This run uses the ASAP7 PDK with modified .lib files. The gates' delay, capacitance and power values were changed, so the results differ from those of the original ASAP7. The other PDK files (.lef, .gds, wire RC) are unchanged.

$ cat config.mk
export PLATFORM = asap7
export DESIGN_NAME = pov_refresh_scheduler
export DESIGN_NICKNAME = d
export VERILOG_FILES = /design/src/rtl/pov_refresh_scheduler.sv
export SDC_FILE = /design/constraint.sdc
export NUM_CORES = 1
export LEC_CHECK = 0
export BUFFER_PORTS_ARGS = -buffer_cell BUFx3_ASAP7_75t_R
export CAP_MARGIN = 30
export CELL_PAD_IN_SITES_DETAIL_PLACEMENT = 1
export CELL_PAD_IN_SITES_GLOBAL_PLACEMENT = 2
export CORE_AREA = 1.5 1.5 17.4 17.6
export CORNER = TC
export DETAILED_ROUTE_END_ITERATION = 12
export DIE_AREA = 0 0 18.9 19.1
export PLACE_DENSITY_LB_ADDON = 0.08
export SYNTH_ARGS = -nofsm -noshare
export SYNTH_HDL_FRONTEND = slang
export SYNTH_SLANG_ARGS = --single-unit
export TC_NLDM_LIB_FILES = /design/modified/asap7sc7p5t_AO_RVT_TT_nldm_211120.lib /design/modified/asap7sc7p5t_INVBUF_RVT_TT_nldm_220122.lib /design/modified/asap7sc7p5t_OA_RVT_TT_nldm_211120.lib /design/modified/asap7sc7p5t_SIMPLE_RVT_TT_nldm_211120.lib /design/modified/asap7sc7p5t_SEQ_RVT_TT_nldm_220123.lib
$ cat constraint.sdc
# times in ps, capacitances in fF
create_clock -name clk -period 890 [get_ports clk]
set_input_delay 89 -clock clk [delete_from_list [all_inputs] [get_ports clk]]
set_output_delay 89 -clock clk [all_outputs]
set_load 1 [all_outputs]
$ cat src/rtl/pov_refresh_scheduler.sv
// Refresh sequencer for the POV display: freezes a texture column per angle step and issues
// strip_start pulses with an enforced WS2812 latch gap. Optional macro: POV_FREE_RUN_EN.
module pov_refresh_scheduler #(
  parameter int THETA_BITS   = 6,
  parameter int TEX_WIDTH    = 256,
  parameter int LATCH_CYCLES = 5000,
  parameter int TIMEOUT      = 65535,
  parameter int CNT_BITS     = 16,
  localparam int COL_BITS    = $clog2(TEX_WIDTH)
) (
  input  logic                  clk,
  input  logic                  reset,
  input  logic [THETA_BITS-1:0] theta,
  input  logic                  theta_valid,
  input  logic                  strip_done,
  output logic                  strip_start,
  output logic [COL_BITS-1:0]   col,
  output logic                  busy,
  output logic [CNT_BITS-1:0]   refresh_cnt,
  output logic [CNT_BITS-1:0]   overrun_cnt,
  output logic                  stall
);

  localparam int LAT_BITS  = (LATCH_CYCLES > 2) ? $clog2(LATCH_CYCLES) : 1;
  localparam int TMR_BITS  = $clog2(TIMEOUT + 1);
  localparam int PROD_BITS = THETA_BITS + COL_BITS;

  typedef enum logic [1:0] {
    IDLE  = 2'd0,
    START = 2'd1,
    SHIFT = 2'd2,
    LATCH = 2'd3
  } state_t;

  state_t                state_r;
  state_t                next_state_s;
  logic [THETA_BITS-1:0] last_theta_r;
  logic [THETA_BITS-1:0] prev_theta_r;
  logic                  pending_r;
  logic [LAT_BITS-1:0]   latch_cnt_r;
  logic [TMR_BITS-1:0]   timer_r;
  logic [PROD_BITS-1:0]  prod_s;
  logic                  theta_chg_s;
  logic                  trigger_s;
  logic                  timeout_s;
  logic                  start_d_s;
  logic                  busy_d_s;
  logic                  launch_s;

  assign prod_s      = PROD_BITS'(theta) * PROD_BITS'(TEX_WIDTH);
  assign theta_chg_s = (theta != prev_theta_r);
  assign timeout_s   = (timer_r == TMR_BITS'(TIMEOUT - 1));

`ifdef POV_FREE_RUN_EN
  // Without a locked angle, refresh continuously so the strip can be brought up stationary.
  assign trigger_s = theta_valid ? ((theta != last_theta_r) || pending_r) : 1'b1;
`else
  assign trigger_s = theta_valid && ((theta != last_theta_r) || pending_r);
`endif

  // State register
  always_ff @(posedge clk or posedge reset) begin
    if (reset) state_r <= LATCH;
    else       state_r <= next_state_s;
  end

  // Next-state logic
  always_comb begin
    next_state_s = state_r;
    case (state_r)
      IDLE:    if (trigger_s) next_state_s = START; else next_state_s = IDLE;
      START:   next_state_s = SHIFT;
      SHIFT:   if (strip_done || timeout_s) next_state_s = LATCH; else next_state_s = SHIFT;
      LATCH:   if (latch_cnt_r == LAT_BITS'(0)) next_state_s = IDLE; else next_state_s = LATCH;
      default: next_state_s = LATCH;
    endcase
  end

  // Output decode; busy follows next_state so the registered copy lines up with state_r
  always_comb begin
    start_d_s = (state_r == START);
    busy_d_s  = (next_state_s != IDLE);
    launch_s  = (state_r == IDLE) && trigger_s;
  end

  // Datapath, counters and registered outputs
  always_ff @(posedge clk or posedge reset) begin
    if (reset) begin
      strip_start  <= 1'b0;
      col          <= COL_BITS'(0);
      busy         <= 1'b1;
      refresh_cnt  <= CNT_BITS'(0);
      overrun_cnt  <= CNT_BITS'(0);
      stall        <= 1'b0;
      last_theta_r <= THETA_BITS'(0);
      prev_theta_r <= THETA_BITS'(0);
      pending_r    <= 1'b0;
      latch_cnt_r  <= LAT_BITS'(LATCH_CYCLES - 1);
      timer_r      <= TMR_BITS'(0);
    end else begin
      strip_start  <= start_d_s;
      busy         <= busy_d_s;
      prev_theta_r <= theta;

      if (launch_s) begin
        pending_r <= 1'b0;
        if (theta_valid) begin
          col          <= prod_s[PROD_BITS-1:THETA_BITS];
          last_theta_r <= theta;
        end
      end else if ((state_r != IDLE) && theta_chg_s) begin
        if (!pending_r) pending_r <= 1'b1;
        else if (overrun_cnt != {CNT_BITS{1'b1}}) overrun_cnt <= overrun_cnt + CNT_BITS'(1);
      end

      if (state_r == START)      timer_r <= TMR_BITS'(0);
      else if (state_r == SHIFT) timer_r <= timer_r + TMR_BITS'(1);

      if (state_r == SHIFT) begin
        if (strip_done)     refresh_cnt <= refresh_cnt + CNT_BITS'(1);
        else if (timeout_s) stall <= 1'b1;
      end

      // Reload on LATCH entry so the gap is always LATCH_CYCLES long
      if ((next_state_s == LATCH) && (state_r != LATCH))
        latch_cnt_r <= LAT_BITS'(LATCH_CYCLES - 1);
      else if ((state_r == LATCH) && (latch_cnt_r != LAT_BITS'(0)))
        latch_cnt_r <= latch_cnt_r - LAT_BITS'(1);
    end
  end

endmodule
$ cat asap7_excerpts/config.mk
# Some lines of asap7/config.mk
# A value set with ?= is a default, which the design's own settings replace.
export DONT_USE_CELLS          = *x1p*_ASAP7* *xp*_ASAP7*
export DONT_USE_CELLS          += SDF* ICG*
export IO_PLACER_H             ?= M4
export IO_PLACER_V             ?= M5
export PLACE_DENSITY ?= 0.60
export MIN_ROUTING_LAYER       ?= M2
export MIN_CLK_ROUTING_LAYER   ?= M4
export MAX_ROUTING_LAYER       ?= M7
$ cat asap7_excerpts/tech.lef
# Some lines of asap7/lef/asap7_tech_1x_201209.lef
LAYER M2
  TYPE ROUTING ;
  DIRECTION HORIZONTAL ;
  WIDTH 0.018 ;
  PITCH 0.045 0.036 ;
END M2
LAYER M3
  TYPE ROUTING ;
  DIRECTION VERTICAL ;
  PITCH 0.036 ;
  WIDTH 0.018 ;
END M3
LAYER M4
  TYPE ROUTING ;
  DIRECTION HORIZONTAL ;
  PITCH 0.048 ;
  WIDTH 0.024 ;
END M4
LAYER M5
  TYPE ROUTING ;
  DIRECTION VERTICAL ;
  PITCH 0.048 ;
  WIDTH 0.024 ;
END M5
LAYER M6
  TYPE ROUTING ;
  DIRECTION HORIZONTAL ;
  PITCH 0.064 ;
  WIDTH 0.032 ;
END M6
LAYER M7
  TYPE ROUTING ;
  DIRECTION VERTICAL ;
  PITCH 0.064 ;
  WIDTH 0.032 ;
  TYPE ROUTING ;
  DIRECTION VERTICAL ;
END M7
# Some lines of asap7/lef/asap7sc7p5t_28_R_1x_220121a.lef
SITE asap7sc7p5t
  CLASS CORE ;
  SIZE 0.054 BY 0.270 ;
END asap7sc7p5t
$ cat asap7_excerpts/setRC.tcl
# Some lines of asap7/setRC.tcl
# Resistance in kohm and capacitance in fF, per um of wire. Final timing uses extracted values instead.
set_layer_rc -layer M2 -resistance 4.62311E-02 -capacitance 1.84542E-01
set_layer_rc -layer M3 -resistance 3.63251E-02 -capacitance 1.53955E-01
set_layer_rc -layer M4 -resistance 2.03083E-02 -capacitance 1.89434E-01
set_layer_rc -layer M5 -resistance 1.93005E-02 -capacitance 1.71593E-01
set_layer_rc -layer M6 -resistance 1.18619E-02 -capacitance 1.76146E-01
set_layer_rc -layer M7 -resistance 1.25311E-02 -capacitance 1.47030E-01
set_wire_rc -signal -resistance 3.23151E-02 -capacitance 1.73323E-01
set_wire_rc -clock -resistance 5.13971E-02 -capacitance 1.44549E-01
$ cat asap7_excerpts/modified/cells.lib
/* modified .lib: these are not the original PDK's values */
/* Excerpt of the modified library that the flow read. It holds, for a selection of cell families,
   the type with the most total area after synthesis (run 1). It also covers part of the worst setup
   path after synthesis (run 1). Some of that path's arcs have their delay table, with only the
   index points near the path's slews and loads. Where several tables fit an arc's edges, the
   slowest sets its delay; tables that set no delay on this path are left out. Further tables are
   examples, with their first few index points only. Units and nominal conditions, the same in each
   file, are given once. Everything else is left out. */
/* /design/modified/asap7sc7p5t_AO_RVT_TT_nldm_211120.lib (modified) */
library (asap7sc7p5t_AO_RVT_TT_nldm_211120) {
  delay_model : table_lookup;
  capacitive_load_unit (1,ff);
  leakage_power_unit : "1pW";
  time_unit : "1ps";
  voltage_unit : "1V";
  nom_voltage : 0.7;
  lu_table_template (delay_template_7x7_x1) {
    variable_1 : input_net_transition;
    variable_2 : total_output_net_capacitance;
  }
  cell (AO21x1_ASAP7_75t_R) {
    area : 0.08748;
    leakage_power () {
      value : 251.159;
    }
    pin (Y) {
      direction : output;
      function : "(A1 * A2) + (B)";
      timing () {
        related_pin : "A1";
        timing_sense : positive_unate;
        timing_type : combinational;
        cell_rise (delay_template_7x7_x1) {
          index_1 ("5, 10, 20");
          index_2 ("0.72, 1.44, 2.88");
          values ( \
            "21.0356, 25.1644, 32.6668", \
            "22.4334, 26.5601, 34.0556", \
            "25.0009, 29.132, 36.6427" \
          );
        }
      }
    }
    pin (A1) {
      direction : input;
      capacitance : 0.500422;
    }
    pin (A2) {
      direction : input;
      capacitance : 0.513018;
    }
    pin (B) {
      direction : input;
      capacitance : 0.513663;
    }
  }
}
/* /design/modified/asap7sc7p5t_INVBUF_RVT_TT_nldm_220122.lib (modified) */
library (asap7sc7p5t_INVBUF_RVT_TT_nldm_211120) {
  lu_table_template (delay_template_7x7_x1) {
    variable_1 : input_net_transition;
    variable_2 : total_output_net_capacitance;
  }
  power_lut_template (power_template_7x7_x1) {
    variable_1 : input_transition_time;
    variable_2 : total_output_net_capacitance;
  }
  cell (BUFx2_ASAP7_75t_R) {
    area : 0.0729;
    leakage_power () {
      value : 173.261;
    }
    pin (Y) {
      direction : output;
      function : "A";
      timing () {
        related_pin : "A";
        timing_sense : positive_unate;
        timing_type : combinational;
        cell_rise (delay_template_7x7_x1) {
          index_1 ("40, 80");
          index_2 ("2.88, 5.76, 11.52");
          values ( \
            "43.456, 51.9721, 68.1477", \
            "53.8832, 62.461, 78.7235" \
          );
        }
      }
    }
    pin (A) {
      direction : input;
      capacitance : 0.470166;
    }
  }
  cell (INVx1_ASAP7_75t_R) {
    area : 0.04374;
    leakage_power () {
      value : 114.084;
    }
    pin (Y) {
      direction : output;
      function : "!A";
      timing () {
        related_pin : "A";
        timing_sense : negative_unate;
        timing_type : combinational;
        cell_rise (delay_template_7x7_x1) {
          index_1 ("5, 10, 20");
          index_2 ("0.72, 1.44, 2.88");
          values ( \
            "8.15044, 11.6127, 18.3791", \
            "10.2652, 13.7068, 20.4292", \
            "13.68, 18.0169, 24.9742" \
          );
        }
      }
      internal_power () {
        related_pin : "A";
        rise_power (power_template_7x7_x1) {
          index_1 ("5, 10, 20");
          index_2 ("0.72, 1.44, 2.88");
          values ( \
            "0.150754, 0.154699, 0.157363", \
            "0.144134, 0.147855, 0.148995", \
            "0.141813, 0.144165, 0.148841" \
          );
        }
      }
    }
    pin (A) {
      direction : input;
      capacitance : 0.440149;
    }
  }
}
/* /design/modified/asap7sc7p5t_OA_RVT_TT_nldm_211120.lib (modified) */
library (asap7sc7p5t_OA_RVT_TT_nldm_211120) {
  lu_table_template (delay_template_7x7_x1) {
    variable_1 : input_net_transition;
    variable_2 : total_output_net_capacitance;
  }
  cell (OAI21x1_ASAP7_75t_R) {
    area : 0.11664;
    leakage_power () {
      value : 298.381;
    }
    pin (Y) {
      direction : output;
      function : "(!A1 * !A2) + (!B)";
      timing () {
        related_pin : "A1";
        timing_sense : negative_unate;
        timing_type : combinational;
        cell_rise (delay_template_7x7_x1) {
          index_1 ("5, 10");
          index_2 ("0.72, 1.44");
          values ( \
            "10.125, 12.9178", \
            "11.6116, 14.4325" \
          );
        }
      }
    }
    pin (A1) {
      direction : input;
      capacitance : 0.823176;
    }
    pin (A2) {
      direction : input;
      capacitance : 0.704848;
    }
    pin (B) {
      direction : input;
      capacitance : 0.925511;
    }
  }
}
/* /design/modified/asap7sc7p5t_SIMPLE_RVT_TT_nldm_211120.lib (modified) */
library (asap7sc7p5t_SIMPLE_RVT_TT_nldm_211120) {
  lu_table_template (delay_template_7x7_x1) {
    variable_1 : input_net_transition;
    variable_2 : total_output_net_capacitance;
  }
  power_lut_template (power_template_7x7_x1) {
    variable_1 : input_transition_time;
    variable_2 : total_output_net_capacitance;
  }
  cell (AND3x1_ASAP7_75t_R) {
    area : 0.08748;
    leakage_power () {
      value : 171.292;
    }
    pin (Y) {
      direction : output;
      function : "(A * B * C)";
      timing () {
        related_pin : "A";
        timing_sense : positive_unate;
        timing_type : combinational;
        cell_rise (delay_template_7x7_x1) {
          index_1 ("5, 10, 20");
          index_2 ("0.72, 1.44, 2.88");
          values ( \
            "26.0648, 30.5659, 38.2635", \
            "27.6068, 32.1642, 39.7734", \
            "31.0175, 35.4438, 43.128" \
          );
        }
      }
    }
    pin (A) {
      direction : input;
      capacitance : 0.566165;
    }
    pin (B) {
      direction : input;
      capacitance : 0.530894;
    }
    pin (C) {
      direction : input;
      capacitance : 0.530198;
    }
  }
  cell (NAND2x1_ASAP7_75t_R) {
    area : 0.08748;
    leakage_power () {
      value : 210.754;
    }
    pin (Y) {
      direction : output;
      function : "(!A) + (!B)";
      timing () {
        related_pin : "A";
        timing_sense : negative_unate;
        timing_type : combinational;
        cell_rise (delay_template_7x7_x1) {
          index_1 ("5, 10");
          index_2 ("0.72, 1.44, 2.88");
          values ( \
            "14.4242, 18.5444, 26.5807", \
            "16.8086, 21.0641, 29.0735" \
          );
        }
      }
    }
    pin (A) {
      direction : input;
      capacitance : 1.00999;
    }
    pin (B) {
      direction : input;
      capacitance : 1.01014;
    }
  }
  cell (NOR2x1_ASAP7_75t_R) {
    area : 0.08748;
    leakage_power () {
      value : 174.794;
    }
    pin (Y) {
      direction : output;
      function : "(!A * !B)";
      timing () {
        related_pin : "A";
        timing_sense : negative_unate;
        timing_type : combinational;
        cell_rise (delay_template_7x7_x1) {
          index_1 ("10, 20, 40");
          index_2 ("1.44, 2.88, 5.76, 11.52");
          values ( \
            "18.3847, 25.8884, 40.7359, 70.3175", \
            "22.0395, 29.5834, 44.4682, 74.1078", \
            "27.2084, 36.1032, 51.6181, 81.3277" \
          );
        }
      }
    }
    pin (A) {
      direction : input;
      capacitance : 0.851156;
    }
    pin (B) {
      direction : input;
      capacitance : 0.864603;
    }
  }
  cell (OR3x1_ASAP7_75t_R) {
    area : 0.08748;
    leakage_power () {
      value : 126.447;
    }
    pin (Y) {
      direction : output;
      function : "(A) + (B) + (C)";
    }
    pin (A) {
      direction : input;
      capacitance : 0.556018;
    }
    pin (B) {
      direction : input;
      capacitance : 0.519878;
    }
    pin (C) {
      direction : input;
      capacitance : 0.520147;
    }
  }
  cell (OR4x1_ASAP7_75t_R) {
    area : 0.10206;
    pin (Y) {
      direction : output;
      function : "(A) + (B) + (C) + (D)";
      timing () {
        related_pin : "D";
        timing_sense : positive_unate;
        timing_type : combinational;
        cell_fall (delay_template_7x7_x1) {
          index_1 ("10, 20, 40, 80");
          index_2 ("0.72, 1.44");
          values ( \
            "39.5688, 43.8299", \
            "41.5265, 45.8095", \
            "45.1093, 49.3798", \
            "50.2511, 54.6551" \
          );
        }
      }
    }
    pin (A) {
      direction : input;
      capacitance : 0.560404;
    }
    pin (B) {
      direction : input;
      capacitance : 0.518744;
    }
    pin (C) {
      direction : input;
      capacitance : 0.51491;
    }
    pin (D) {
      direction : input;
      capacitance : 0.533198;
    }
  }
  cell (OR5x1_ASAP7_75t_R) {
    area : 0.11664;
    pin (Y) {
      direction : output;
      function : "(A) + (B) + (C) + (D) + (E)";
      timing () {
        related_pin : "A";
        timing_sense : positive_unate;
        timing_type : combinational;
        cell_fall (delay_template_7x7_x1) {
          index_1 ("20, 40, 80");
          index_2 ("1.44, 2.88");
          values ( \
            "46.4199, 54.0427", \
            "51.9096, 59.5072", \
            "61.6562, 69.4149" \
          );
        }
      }
    }
    pin (A) {
      direction : input;
      capacitance : 0.485661;
    }
    pin (B) {
      direction : input;
      capacitance : 0.441487;
    }
    pin (C) {
      direction : input;
      capacitance : 0.439926;
    }
    pin (D) {
      direction : input;
      capacitance : 0.440518;
    }
    pin (E) {
      direction : input;
      capacitance : 0.475587;
    }
  }
  cell (TIEHIx1_ASAP7_75t_R) {
    area : 0.04374;
    leakage_power () {
      value : 1.28018;
    }
    pin (H) {
      direction : output;
      function : "1";
    }
  }
  cell (XNOR2x2_ASAP7_75t_R) {
    area : 0.16038;
    leakage_power () {
      value : 305.133;
    }
    pin (Y) {
      direction : output;
      function : "(A * B) + (!A * !B)";
      timing () {
        related_pin : "B";
        timing_sense : positive_unate;
        timing_type : combinational;
        when : "A";
        cell_rise (delay_template_7x7_x1) {
          index_1 ("10, 20");
          index_2 ("1.44, 2.88");
          values ( \
            "23.1425, 26.8003", \
            "26.3511, 29.989" \
          );
        }
      }
      internal_power () {
        related_pin : "B";
        when : "!A";
        rise_power (power_template_7x7_x1) {
          index_1 ("5, 10");
          index_2 ("1.44, 2.88, 5.76");
          values ( \
            "0.617011, 0.626887, 0.636591", \
            "0.612022, 0.621489, 0.630838" \
          );
        }
      }
    }
    pin (A) {
      direction : input;
      capacitance : 0.690585;
    }
    pin (B) {
      direction : input;
      capacitance : 0.667647;
    }
  }
}
/* /design/modified/asap7sc7p5t_SEQ_RVT_TT_nldm_220123.lib (modified) */
library (asap7sc7p5t_SEQ_RVT_TT_nldm_220123) {
  lu_table_template (delay_template_7x7) {
    variable_1 : input_net_transition;
    variable_2 : total_output_net_capacitance;
  }
  power_lut_template (passive_power_template_7x1) {
    variable_1 : input_transition_time;
  }
  cell (DFFASRHQNx1_ASAP7_75t_R) {
    area : 0.37908;
    leakage_power () {
      value : 597.309;
    }
    pin (QN) {
      direction : output;
      function : "IQN";
      timing () {
        related_pin : "CLK";
        timing_sense : non_unate;
        timing_type : rising_edge;
        cell_fall (delay_template_7x7) {
          index_1 ("5, 10");
          index_2 ("2.88, 5.76");
          values ( \
            "78.6428, 94.355", \
            "80.6661, 96.3782" \
          );
        }
      }
    }
    pin (CLK) {
      direction : input;
      capacitance : 0.467528;
      internal_power () {
        when : "(!D * !RESETN * !SETN * !QN)";
        rise_power (passive_power_template_7x1) {
          index_1 ("5, 10, 20");
          values ( \
            "0.477955, 0.472753, 0.464018" \
          );
        }
      }
    }
    pin (D) {
      direction : input;
      capacitance : 0.567296;
    }
    pin (RESETN) {
      direction : input;
      capacitance : 0.747188;
    }
    pin (SETN) {
      direction : input;
      capacitance : 1.09024;
    }
    ff (IQN,IQNN) {
      clear : "!SETN";
      clocked_on : "CLK";
      next_state : "!D";
      preset : "!RESETN";
    }
  }
}
# results with the modified .lib
# Cells and area after synthesis (run 1), for the excerpt's cell types
[synth_cells_by_type]
columns = ["cell_type", "n", "area_um2"]
rows = [
  ["DFFASRHQNx1", 79, 29.947],
  ["XNOR2x2", 31, 4.972],
  ["INVx1", 74, 3.237],
  ["OR3x1", 31, 2.712],
  ["OR4x1", 22, 2.245],
  ["AO21x1", 22, 1.925],
  ["AND3x1", 17, 1.487],
  ["OAI21x1", 12, 1.400],
  ["BUFx2", 17, 1.239],
  ["NOR2x1", 13, 1.137],
  ["NAND2x1", 12, 1.050],
  ["OR5x1", 9, 1.050],
  ["TIEHIx1", 1, 0.044],
  ["types not in the excerpt (24)", 77, 9.331],
  ["all cells", 417, 61.775],
]

# Cell delays on the worst setup path before layout (run 1)
# No wires, ideal clock.
[synth_launch]
path_type = "flip-flop to flip-flop"
launch_clk_at_ps = 0.0
[synth_path_arcs]
columns = ["cell_type", "arc", "edges", "input_transition_ps", "fanout", "output_load_fF", "cell_delay_ps", "out_arrival_ps"]
rows = [
  ["DFFASRHQNx1", "CLK to QN", "rise to fall", 0.0, 7, 4.00, 82.7, 82.7],
  ["OR5x1", "A to Y", "fall to fall", 53.0, 5, 2.60, 61.2, 144.0],
  ["OR4x1", "D to Y", "fall to fall", 31.5, 2, 1.41, 47.7, 191.6],
  ["NOR2x1", "A to Y", "fall to rise", 20.2, 6, 2.92, 29.9, 221.5],
  ["BUFx2", "A to Y", "rise to rise", 40.5, 10, 5.59, 51.6, 273.1],
  ["OR3x1", "B to Y", "rise to rise", 40.2, 1, 0.67, 23.7, 296.8],
  ["XNOR2x2", "B to Y", "rise to rise", 10.6, 1, 0.57, 21.1, 317.9],
]
[synth_path_end]
arrival_ps = 317.9
required_ps = 868.0
setup_slack_ps = 550.0

# results with the modified .lib
==> run summary, run 1 <==
CLOCK TREE
---------------------------------------------------------------------------------------
Post-cts repair resize count .............................................            0
Longest Clk Path Bufs ....................................................            2
Count of H-tree levels built during CTS ..................................            3
Number of sinks on the clock net .........................................           79
Clock-pin transition on the worst setup and hold timing paths ............        36 ps
Root Buffer .............................................................. BUFx4_ASAP7_75t_R
Number of buffers inserted during clock tree synthesis ...................            9
Worst-Skew Late Latency ..................................................        93 ps
TritonCTS clock tree .....................................................        built

SYNTHESIS
---------------------------------------------------------------------------------------
Most frequently used cell type in the post-synthesis netlist ............. DFFASRHQNx1_ASAP7_75t_R
Cell count after synthesis ...............................................          417
Synth area leader ........................................................ DFFASRHQNx1_ASAP7_75t_R
Mapped Area ..............................................................    61.8 um^2
Syn_area_per_cell ........................................................   0.148 um^2
Synthesis-stage register bit count .......................................           79
Area share of the largest cell type after synthesis ......................        0.485
FFs w/ async S/R, synth ..................................................         1.00
Number of warnings reported in the yosys synthesis log ...................            1
Cell variety after synth .................................................           37
Portion of the post-synthesis area used by sequential elements ...........        0.485
Top area cells in the synthesized netlist ................................ DFFASRHQNx1_ASAP7_75t_R 48%, XNOR2x2_ASAP7_75t_R 8.0%, INVx1_ASAP7_75t_R 5.2%
Flip-flop cell with the highest count after synthesis .................... DFFASRHQNx1_ASAP7_75t_R
Most used standard cells in the synthesized netlist ...................... 79 x DFFASRHQNx1_ASAP7_75t_R, 74 x INVx1_ASAP7_75t_R, 31 x OR3x1_ASAP7_75t_R, 31 x XNOR2x2_ASAP7_75t_R

DIE
---------------------------------------------------------------------------------------
Die H ....................................................................      19.1 um
Num rows .................................................................           59
Total core area ..........................................................     253 um^2
Initial cell density of the core .........................................        0.244
Area of the die ..........................................................     361 um^2
Width of the chip ........................................................      18.9 um
IO Pins ..................................................................           53

STA
---------------------------------------------------------------------------------------
Skew final ...............................................................      6.33 ps
Post-route setup TNS .....................................................         0 ps
Crit share post-route ....................................................        0.411
Total setup violations reported at the end of the flow ...................            0
Fin. max-slew vios .......................................................            0
Least setup slack across all paths after layout ..........................       524 ps
Final Hold Vio Count .....................................................            0
Actual slew at the worst max-slew pin ....................................       203 ps
RSZ-0062 raised after global routing .....................................           no
Post-layout minimum cycle time ...........................................       366 ps
Worst slew margin relative to its limit ..................................        0.365
Fmax .....................................................................     2730 MHz

PLACEMENT
---------------------------------------------------------------------------------------
Port bufs ................................................................           50
Worst setup timing slack at the placement stage ..........................       527 ps
HPWL after detailed placement ............................................       912 um
RePlAce Congestion .......................................................        0.508

DRT
---------------------------------------------------------------------------------------
Number of violations reported at the end of detailed-routing iteration 0 .           46
Post-DRT Antenna Nets ....................................................            0
Total Routed Length ......................................................      1.27 mm
First-pass detailed-route iteration total ................................            4
DRC errors left ..........................................................            0
Number of vias per cell after detailed routing ...........................         6.00
Routed wire length per instance ..........................................      1.90 um
Vias .....................................................................         3996

CRITICAL PATH
---------------------------------------------------------------------------------------
Data arrival time at the worst-slack endpoint ............................       445 ps
CP required ..............................................................       969 ps
Startpoint kind of the worst setup timing path ...........................         flop
Type of element capturing the critical path ..............................         flop
Peak fanout along the critical path ......................................           15
Critical Setup Path Class ................................................      reg2reg

FINISH
---------------------------------------------------------------------------------------
Post-layout utilization of the core ......................................        0.293
Share of final-layout standard cells stronger than drive strength 1 ......        0.281
Layout filler cell count .................................................         1350
Layout overhead on the synthesized area ..................................        19.8%
Antenna Diode Count ......................................................            0
Final net count ..........................................................          553

GRT
---------------------------------------------------------------------------------------
Total GRT Usage ..........................................................       0.0439
Largest net degree at the start of global routing ........................           80
Global-route wire length before repair ...................................      2.08 mm
Overflow after GRT .......................................................            0
Vias in the first global route ...........................................         3984

PWR
---------------------------------------------------------------------------------------
Net switching power of the design ........................................       100 uW
Sw frac ..................................................................        0.238
Power Dens Cells ......................................................... 5680 nW/um^2
Maximum resistive drop on vdd ............................................      1.54 mV
Sequential power share ...................................................        0.529
Leakage ..................................................................    0.0903 uW
Share of power burned in the clock network ...............................        0.215
Combinational fraction of design power ...................................        0.256
Power Internal ...........................................................       320 uW

OUTCOME
---------------------------------------------------------------------------------------
Run status ............................................................... finished, final reports clean

HOLD PATH
---------------------------------------------------------------------------------------
Worst hold-check path type ...............................................       in2reg

FLOW RUN
---------------------------------------------------------------------------------------
Max-cap viol count .......................................................            0

worst paths after layout:
path                       cells after the start      startpoint  slack (ps)              end
setup / recovery                               5  overrun_cnt[0]         524   overrun_cnt[3]
hold / removal                                 2        theta[3]          23  prev_theta_r[3]
setup reg to reg                               5  overrun_cnt[0]         524   overrun_cnt[3]
hold reg to reg                                1           stall          59            stall
max in group asynchronous                      3           reset         733   latch_cnt_r[9]
min in group asynchronous                      3           reset          48       timer_r[4]
cell type report:
class	instances	area [um^2]	area share
Clock buffer	12	1.68	0.0227
Tie cell	81	3.54	0.0479
Timing Repair Buffer	58	5.03	0.0680
Multi-Input combinational cell	239	26.4	0.358
Inverter	75	3.35	0.0453
Tap cell	118	3.44	0.0465
Sequential cell	79	29.9	0.405
Clock inverter	4	0.539	0.00729
timing repair:
item                                   4_1_cts  5_1_grt
endpoints found under the hold margin        7        0
setup endpoints to repair                    0        0
setup buffers                                0        0
hold buffers                                 7        0
power groups by stage:
stage / logic (uW) / registers, uW / clock network, uW
floorplan: 85.1 / 223 / 0
global placement: 108 / 228 / 0
detailed placement: 108 / 228 / 0
CTS: 109 / 223 / 92.7
global route: 114 / 225 / 95.8
finish: 107 / 222 / 90.3
layout by cell type (no fill, tap or decap), drive strengths merged, types with 14 or more instances in the layout:
master	count
NOR2	14
OR3	31
TIEHI	79
OR4	23
INV	78
DFFASRHQN	79
XNOR2	31
BUF	70
AND3	17
AO21	22
per-stage QoR:
| step | area (um^2) | std cells | hold slack [ps] | total power (uW) |
|---|---|---|---|---|
| 4_1_cts | 74.0 | 666 | 18.5 | 425 |
| 2_1_floorplan | 65.2 | 496 | 57.8 | 308 |
| 3_3_place_gp | 71.3 | 643 | 60.7 | 336 |
| 3_5_place_dp | 71.3 | 643 | 61.4 | 337 |
| 6_report | 74.0 | 666 | 23.0 | 420 |
| 5_1_grt | 74.0 | 666 | 15.4 | 435 |
layer usage:
metal / GRT usage / up-vias / wire (um)
M7: 0 / - / 0
M6: 0 / 0 / 0
M5: 0.0137 / 0 / 31
M4: 0.0132 / 33 / 56
M3: 0.0838 / 100 / 602
M2: 0.104 / 2315 / 575
M1: - / 1548 / -
logic make-up after synthesis:
| logic type | synth area share |
|---|---|
| and+or+nand+nor | 0.223 |
| DFF | 0.485 |
| AOI/OAI and AO/OA | 0.0963 |
| other | 0.00142 |
| buffers and inverters | 0.0857 |
| xor gates and xnor gates | 0.109 |
registers in the layout, indices dropped and copies added (netlist names):
signal and flops:
last_theta_r 6, refresh_cnt 16, prev_theta_r 6, busy 1
timer_r 16, state_r 2, stall 1, latch_cnt_r 13
pending_r 1, overrun_cnt 16, strip_start 1
critical path, cell delays in order, from the launching register on:
cell and delay [ps]:
DFFASRHQNx1_ASAP7_75t_R 99, OR5x1_ASAP7_75t_R 66, OR4x1_ASAP7_75t_R 50, NOR2x1_ASAP7_75t_R 66
OR5x1_ASAP7_75t_R 47, XNOR2x2_ASAP7_75t_R 23
(Power assumes the default switching activity.)
==> run 2: changes to the inputs <==
- clock period: 890 -> 310 ps (I/O delays scaled with it)
# results with the modified .lib
==> run 2 against run 1 <==
Against the previous run: the run now ends with setup timing unresolved; largest power group unchanged; clock-buffer cell count fell by 3; clock skew is 0.59 ps lower; die area unchanged.
==> run summary, run 2 (synthesis gave the netlist of run 1 again) <==
PLACEMENT
---------------------------------------------------------------------------------------
Worst setup timing slack at the placement stage ..........................     -15.4 ps   -543 ps
Number of placed instances, taps included ................................          700   +8.9%
Post-Place Cell Area .....................................................    76.5 um^2   +7.3%
HPWL after detailed placement ............................................      1.00 mm   +10%
RePlAce Congestion .......................................................        0.514   +1.0%
Port bufs ................................................................           50   unchanged

CRITICAL PATH
---------------------------------------------------------------------------------------
Startpoint kind of the worst setup timing path ...........................         flop
Most frequent CP cell .................................................... OR5x1_ASAP7_75t_R
CP required ..............................................................       385 ps   -584 ps
Peak fanout along the critical path ......................................            6   -9
Type of element capturing the critical path ..............................         flop
Library cell contributing the largest single delay on the critical path .. DFFASRHQNx1_ASAP7_75t_R
Crit path cell chain ..................................................... OR5x1 > OR5x1 > OR4x1 > OR3x1 > XNOR2x2
Data arrival time at the worst-slack endpoint ............................       398 ps   -47 ps
Critical Setup Path Class ................................................      reg2reg
Maximum cell stage delay along the critical path .........................        77 ps   -22 ps

DIE
---------------------------------------------------------------------------------------
Num rows .................................................................           59   unchanged
Area of the die ..........................................................     361 um^2   unchanged
IO Pins ..................................................................           53   unchanged
Initial cell density of the core .........................................        0.244   unchanged
Die H ....................................................................      19.1 um   unchanged
Total core area ..........................................................     253 um^2   unchanged
Width of the chip ........................................................      18.9 um   unchanged

FINISH
---------------------------------------------------------------------------------------
Share of final-layout standard cells stronger than drive strength 1 ......        0.392   +0.111
Registers with the highest flip-flop counts .............................. overrun_cnt x16, refresh_cnt x16, timer_r x16
Layout overhead on the synthesized area ..................................        33.2%
Layout filler cell count .................................................         1442   +6.8%
Finished Layout Cells ....................................................          758   +14%
Final net count ..........................................................          646   +17%
Most common library cell in the layout ignoring fill and taps ............ BUFx3_ASAP7_75t_R
Antenna Diode Count ......................................................            0   unchanged
Post-route standard cell area excluding fillers ..........................    82.3 um^2   +11%
Leading cell types in the layout, fill and taps excluded ................. 115 x BUFx3_ASAP7_75t_R, 79 x DFFASRHQNx1_ASAP7_75t_R, 79 x TIEHIx1_ASAP7_75t_R, 72 x INVx1_ASAP7_75t_R, 31 x XNOR2x2_ASAP7_75t_R

PWR
---------------------------------------------------------------------------------------
Power Dens Cells ......................................................... 15000 nW/um^2   +160%
Total Power Consumption ..................................................      1230 uW   +190%
Maximum resistive drop on vdd ............................................      3.83 mV   +150%
Leakage ..................................................................     0.110 uW   +22%

CLOCK TREE
---------------------------------------------------------------------------------------
TritonCTS clock tree .....................................................        built
Root Buffer .............................................................. BUFx4_ASAP7_75t_R
Number of buffers inserted during clock tree synthesis ...................            9   unchanged
Worst-Skew Late Latency ..................................................        94 ps   about the same
Number of sinks on the clock net .........................................           79   unchanged
Longest Clk Path Bufs ....................................................            2   unchanged
Count of H-tree levels built during CTS ..................................            3   unchanged
Clock-pin transition on the worst setup and hold timing paths ............        37 ps   about the same

GRT
---------------------------------------------------------------------------------------
Overflow after GRT .......................................................            0   unchanged
Global-route wire length before repair ...................................      2.28 mm   +9.9%
Largest net degree at the start of global routing ........................           29   -64%
Total GRT Usage ..........................................................       0.0484   +0.00456
Vias in the first global route ...........................................         4363   +9.5%

STA
---------------------------------------------------------------------------------------
Total setup violations reported at the end of the flow ...................           14   +14
Actual slew at the worst max-slew pin ....................................       135 ps   -67.9 ps
RSZ-0062 raised after global routing .....................................          yes
Fin. max-slew vios .......................................................            0   unchanged
Skew final ...............................................................      5.73 ps   -0.592 ps
Fmax .....................................................................     3100 MHz   +14%
Worst slew margin relative to its limit ..................................        0.577   +0.212
Post-layout minimum cycle time ...........................................       323 ps   -43.6 ps
Post-route setup TNS .....................................................     -95.0 ps   -95.0 ps
Crit share post-route ....................................................         1.04   +0.629
Least setup slack across all paths after layout ..........................     -12.5 ps   -536 ps
Final Hold Vio Count .....................................................            0   unchanged

OUTCOME
---------------------------------------------------------------------------------------
Run status ............................................................... finished, violations left
Violated checks .......................................................... setup timing

DRT
---------------------------------------------------------------------------------------
Routed wire length per instance ..........................................      1.89 um   -0.82%
DRC errors left ..........................................................            0   unchanged
Total Routed Length ......................................................      1.43 mm   +13%
Vias .....................................................................         4459   +12%
First-pass detailed-route iteration total ................................            3   -1
Number of vias per cell after detailed routing ...........................         5.88   -2.0%
Number of violations reported at the end of detailed-routing iteration 0 .           72   +57%
Post-DRT Antenna Nets ....................................................            0   unchanged

FLOW RUN
---------------------------------------------------------------------------------------
Max-cap viol count .......................................................            0   unchanged

HOLD PATH
---------------------------------------------------------------------------------------
Worst hold-check path type ...............................................       in2reg

[run 2: changes by cell type in the layout (fill, tap and decap cells not counted), moves of 2 or more]
cell / delta
NOR2x2_ASAP7_75t_R: +4
BUFx2_ASAP7_75t_R: +19
INVx6_ASAP7_75t_R: +2
NOR2x1_ASAP7_75t_R: -2
BUFx6f_ASAP7_75t_R: +4
BUFx3_ASAP7_75t_R: +65
AND2x4_ASAP7_75t_R: +3
BUFx16f_ASAP7_75t_R: -2
OR2x6_ASAP7_75t_R: +2
AND2x2_ASAP7_75t_R: -2
[run 2: worst paths after layout]
| check | from | end | slack, ps | depth (start not counted) |
|---|---|---|---|---|
| setup / recovery | overrun_cnt[4] | overrun_cnt[12] | -13 | 5 |
| hold / removal | strip_done | stall | 16 | 5 |
| setup reg to reg | overrun_cnt[4] | overrun_cnt[12] | -13 | 5 |
| hold reg to reg | stall | stall | 63 | 1 |
| max in group asynchronous | reset | overrun_cnt[12] | 144 | 6 |
| min in group asynchronous | reset | timer_r[11] | 27 | 5 |
[run 2: worst max-delay path: cells and delay by family (launching register included)]
family | cells | cell delay [ps]
AND/OR/NAND/NOR | 4 | 199
flip-flops | 1 | 77
XOR/XNOR | 1 | 28
[run 2: area by class of cell]
cell class / count / area, um^2 / area share
clock buffers: 9 / 0.919 / 0.0112
clock inverters: 6 / 0.773 / 0.00939
inverters: 75 / 3.37 / 0.0409
multi-input cells: 244 / 27.6 / 0.335
flip-flops and latches: 79 / 29.9 / 0.364
well taps: 118 / 3.44 / 0.0418
tie cells: 81 / 3.54 / 0.0431
repair buffers: 146 / 12.7 / 0.154
[run 2: report_power, final]
group	internal, uW	total (uW)	switching [uW]	leakage (uW)
clock network	85.4	199	113	0.00288
registers	570	613	42.5	0.0276
logic	272	419	147	0.0799
total	927	1230	303	0.110
[run 2: per-layer routing]
metal  track usage  wire (um)  up-vias
M1               -          -     1739
M2           0.117        666     2576
M3          0.0929        673      113
M4          0.0145         57       31
M5          0.0123         31        0
M6               0          0        0
M7               0          0        -
[run 2: per-stage QoR]
step                      hold WS, ps  utilization
after global routing             11.0        0.325
after global placement           45.1        0.302
after detailed placement         45.1        0.302
final                            16.0        0.325
after floorplan                  18.9            -
after CTS                       0.744        0.321
[run 2: repair_timing]
action                                  4_1_cts  5_1_grt
setup buffers                                 6        6
pin swaps                                    25       33
endpoints found under the hold margin        37        4
endpoints found under the setup margin       35       44
gates resized for setup                       8        5
hold buffers                                 24        2
gates cloned                                  3        2
==> run 3: changes to the inputs <==
- CORE_AREA: 1.5 1.5 17.4 17.6 -> 3 3 18.9 19.1
- DIE_AREA: 0 0 18.9 19.1 -> 0 0 21.9 22.1
- GPL_TIMING_DRIVEN: default -> 0
# results with the modified .lib
==> run 3 against run 2 <==
Against the previous run: the run still ends with setup timing unresolved; clock-buffer cell count rose by 4; sequential share of layout area decreased by 1.3 points; clock power grew 5%; final cell count up 2.4%; critical path type unchanged; largest power group unchanged.
==> run summary, run 3 (synthesis gave the netlist of run 1 again) <==
OUTCOME
---------------------------------------------------------------------------------------
Run status ............................................................... finished, violations left
Violated checks .......................................................... setup timing

CRITICAL PATH
---------------------------------------------------------------------------------------
Library cell contributing the largest single delay on the critical path .. DFFASRHQNx1_ASAP7_75t_R
Peak fanout along the critical path ......................................            9   +3
Crit. Startpoint .........................................................   state_r[1]
Worst path buffer plus inverter count ....................................            2   +2
Crit Reg-Reg Endpoint .................................................... refresh_cnt[11]
Data arrival time at the worst-slack endpoint ............................       418 ps   +20 ps
CP required ..............................................................       386 ps   about the same
Worst setup slack for register-to-register paths .........................       -32 ps   -20 ps
Worst r2r src ............................................................   state_r[1]
Type of element capturing the critical path ..............................         flop
Crit path cell chain ..................................................... BUFx6f > OR5x1 > OR3x1 > BUFx6f > OR5x1 > XNOR2x2
Cell family contributing the most delay on the critical path ............. simple AND/OR/NAND/NOR gates
Maximum cell stage delay along the critical path .........................        85 ps   +8 ps
Critical Setup Path Class ................................................      reg2reg
Worst Reg2Reg Path Length in Cells .......................................            6   +1
Startpoint kind of the worst setup timing path ...........................         flop

GRT
---------------------------------------------------------------------------------------
Largest net degree at the start of global routing ........................           29   unchanged
Vias in the first global route ...........................................         4381   +0.41%
Overflow after GRT .......................................................            0   unchanged
Total GRT Usage ..........................................................       0.0386   -0.00984
Global-route wire length before repair ...................................      2.37 mm   +4.0%

DRT
---------------------------------------------------------------------------------------
Routed wire length per instance ..........................................      1.96 um   +3.8%
Number of violations reported at the end of detailed-routing iteration 0 .          101   +40%
DRC errors left ..........................................................            0   unchanged
Post-DRT Antenna Nets ....................................................            0   unchanged
Total Routed Length ......................................................      1.52 mm   +6.2%
Number of vias per cell after detailed routing ...........................         5.79   -1.6%
First-pass detailed-route iteration total ................................            4   +1
Vias .....................................................................         4490   +0.70%

STA
---------------------------------------------------------------------------------------
Worst slew margin relative to its limit ..................................        0.639   +0.0617
Final Hold Vio Count .....................................................            0   unchanged
Skew final ...............................................................      5.87 ps   +0.131 ps
Fmax .....................................................................     2920 MHz   -5.8%
Total setup violations reported at the end of the flow ...................           41   +27
Post-layout minimum cycle time ...........................................       342 ps   +19.8 ps
Least setup slack across all paths after layout ..........................     -32.3 ps   -19.8 ps
RSZ-0062 raised after global routing .....................................          yes
Fin. max-slew vios .......................................................            0   unchanged
Hold_ws ..................................................................      11.4 ps   -4.62 ps
Actual slew at the worst max-slew pin ....................................       116 ps   -19.7 ps
Crit share post-route ....................................................         1.10   +0.0638

PWR
---------------------------------------------------------------------------------------
Power Dens Cells ......................................................... 14700 nW/um^2   -1.9%
Leakage ..................................................................     0.122 uW   +10%
Maximum resistive drop on vdd ............................................      3.85 mV   +0.62%
Total Power Consumption ..................................................      1250 uW   +1.8%

DIE
---------------------------------------------------------------------------------------
Area of the die ..........................................................     484 um^2   +34%
Num rows .................................................................           58   -1.7%
IO Pins ..................................................................           53   unchanged
Die H ....................................................................      22.1 um   +16%
Initial cell density of the core .........................................        0.248   +0.00421
Width of the chip ........................................................      21.9 um   +16%
Total core area ..........................................................     249 um^2   -1.7%

CLOCK TREE
---------------------------------------------------------------------------------------
Worst-Skew Late Latency ..................................................        93 ps   about the same
Number of sinks on the clock net .........................................           79   unchanged
Number of buffers inserted during clock tree synthesis ...................            9   unchanged
Count of H-tree levels built during CTS ..................................            3   unchanged
Root Buffer .............................................................. BUFx4_ASAP7_75t_R
Longest Clk Path Bufs ....................................................            2   unchanged
TritonCTS clock tree .....................................................        built
Clock-pin transition on the worst setup and hold timing paths ............        35 ps   -3 ps

FINISH
---------------------------------------------------------------------------------------
Share of final-layout standard cells stronger than drive strength 1 ......        0.415   +0.0230
Layout overhead on the synthesized area ..................................        38.1%
Antenna Diode Count ......................................................            0   unchanged
Registers with the highest flip-flop counts .............................. overrun_cnt x16, refresh_cnt x16, timer_r x16
Leading cell types in the layout, fill and taps excluded ................. 109 x BUFx3_ASAP7_75t_R, 79 x DFFASRHQNx1_ASAP7_75t_R, 79 x TIEHIx1_ASAP7_75t_R, 70 x INVx1_ASAP7_75t_R, 37 x BUFx2_ASAP7_75t_R
Final net count ..........................................................          665   +2.9%
Most common library cell in the layout ignoring fill and taps ............ BUFx3_ASAP7_75t_R
FF/Latch Area ............................................................    29.9 um^2   unchanged
Post-layout utilization of the core ......................................        0.343   +0.0179
Multi-input gate area in the final layout ................................    27.3 um^2   -0.90%
Layout filler cell count .................................................         1467   +1.7%

PLACEMENT
---------------------------------------------------------------------------------------
RePlAce Congestion .......................................................        0.487   -5.1%
HPWL after detailed placement ............................................      1.04 mm   +3.1%
Port bufs ................................................................           50   unchanged

HOLD PATH
---------------------------------------------------------------------------------------
Worst hold stages ........................................................            5   unchanged
Min-Delay Startpoint .....................................................   strip_done
Worst hold-check path type ...............................................       in2reg
Capture endpoint of the worst hold path ..................................        stall

FLOW RUN
---------------------------------------------------------------------------------------
Max-cap viol count .......................................................            0   unchanged

-- run 3: cell count changes in the layout (fill, tap and decap cells not counted), sizes merged --
cell | before | now
BUF | 155 | 181
CKINVDC | 1 | 0
INV | 80 | 78
NOR2 | 16 | 15
OAI21 | 13 | 12
OR2 | 7 | 6
-- run 3: how the worst max path moves through the flow --
stage | endpoint | slack [ps] | depth (start not counted)
2_1_floorplan | latch_cnt_r[11] | -28 | 6
3_3_place_gp | latch_cnt_r[11] | -57 | 6
3_5_place_dp | latch_cnt_r[11] | -57 | 6
4_1_cts | refresh_cnt[11] | -38 | 6
5_1_grt | refresh_cnt[11] | -41 | 6
6_report | refresh_cnt[11] | -32 | 6
-- run 3: stage by stage --
| stage | setup slack, ps | std cells | cell area [um^2] | TNS (ps) |
|---|---|---|---|---|
| 2_1_floorplan | -28.1 | 496 | 65.5 | -270 |
| 3_3_place_gp | -57.4 | 662 | 73.2 | -1580 |
| 3_5_place_dp | -57.0 | 664 | 73.9 | -1439 |
| 4_1_cts | -37.6 | 766 | 83.8 | -709 |
| 5_1_grt | -40.6 | 776 | 85.3 | -1036 |
| 6_report | -32.3 | 776 | 85.3 | -515 |
-- run 3: per-layer routing --
layer,track usage,wire length [um],share of wire,vias to the layer above
M1,-,-,-,1774
M2,0.0853,652,0.43,2557
M3,0.0733,718,0.47,114
M4,0.0184,105,0.069,45
M5,0.0116,41,0.027,0
M6,0,0,0,0
M7,0,0,0,-
-- run 3: power breakdown --
part           total, uW  internal, uW  leakage [uW]  switching, uW
clock                209           102       0.00257            107
combinational        426           280        0.0914            145
sequential           617           570        0.0276           46.4
total               1250           953         0.122            299
-- run 3: repair_timing --
action | 4_1_cts | 5_1_grt
cloned | 5 | 0
endpoints found under the hold margin | 40 | 4
setup buffers | 59 | 13
gates resized for setup | 26 | 12
setup endpoints to repair | 53 | 56
hold buffers | 24 | 1
pin swaps | 38 | 34
-- run 3: final cells by class --
type,instances,area share
tie,81,0.0415
buffer,16,0.0202
sequential,79,0.351
timing repair buffer,152,0.169
tap,116,0.0396
clock buffer,13,0.0152
clock inverter,3,0.00308
multi-input combinational,241,0.320
inverter,75,0.0400
-- run 3: worst register-to-register path, delay by kind of cell, from the launching register on --
kind | cells | stage delay [ps]
XOR/XNOR | 1 | 29
flip-flops | 1 | 85
buffers and inverters | 2 | 69
AND/OR/NAND/NOR | 3 | 144
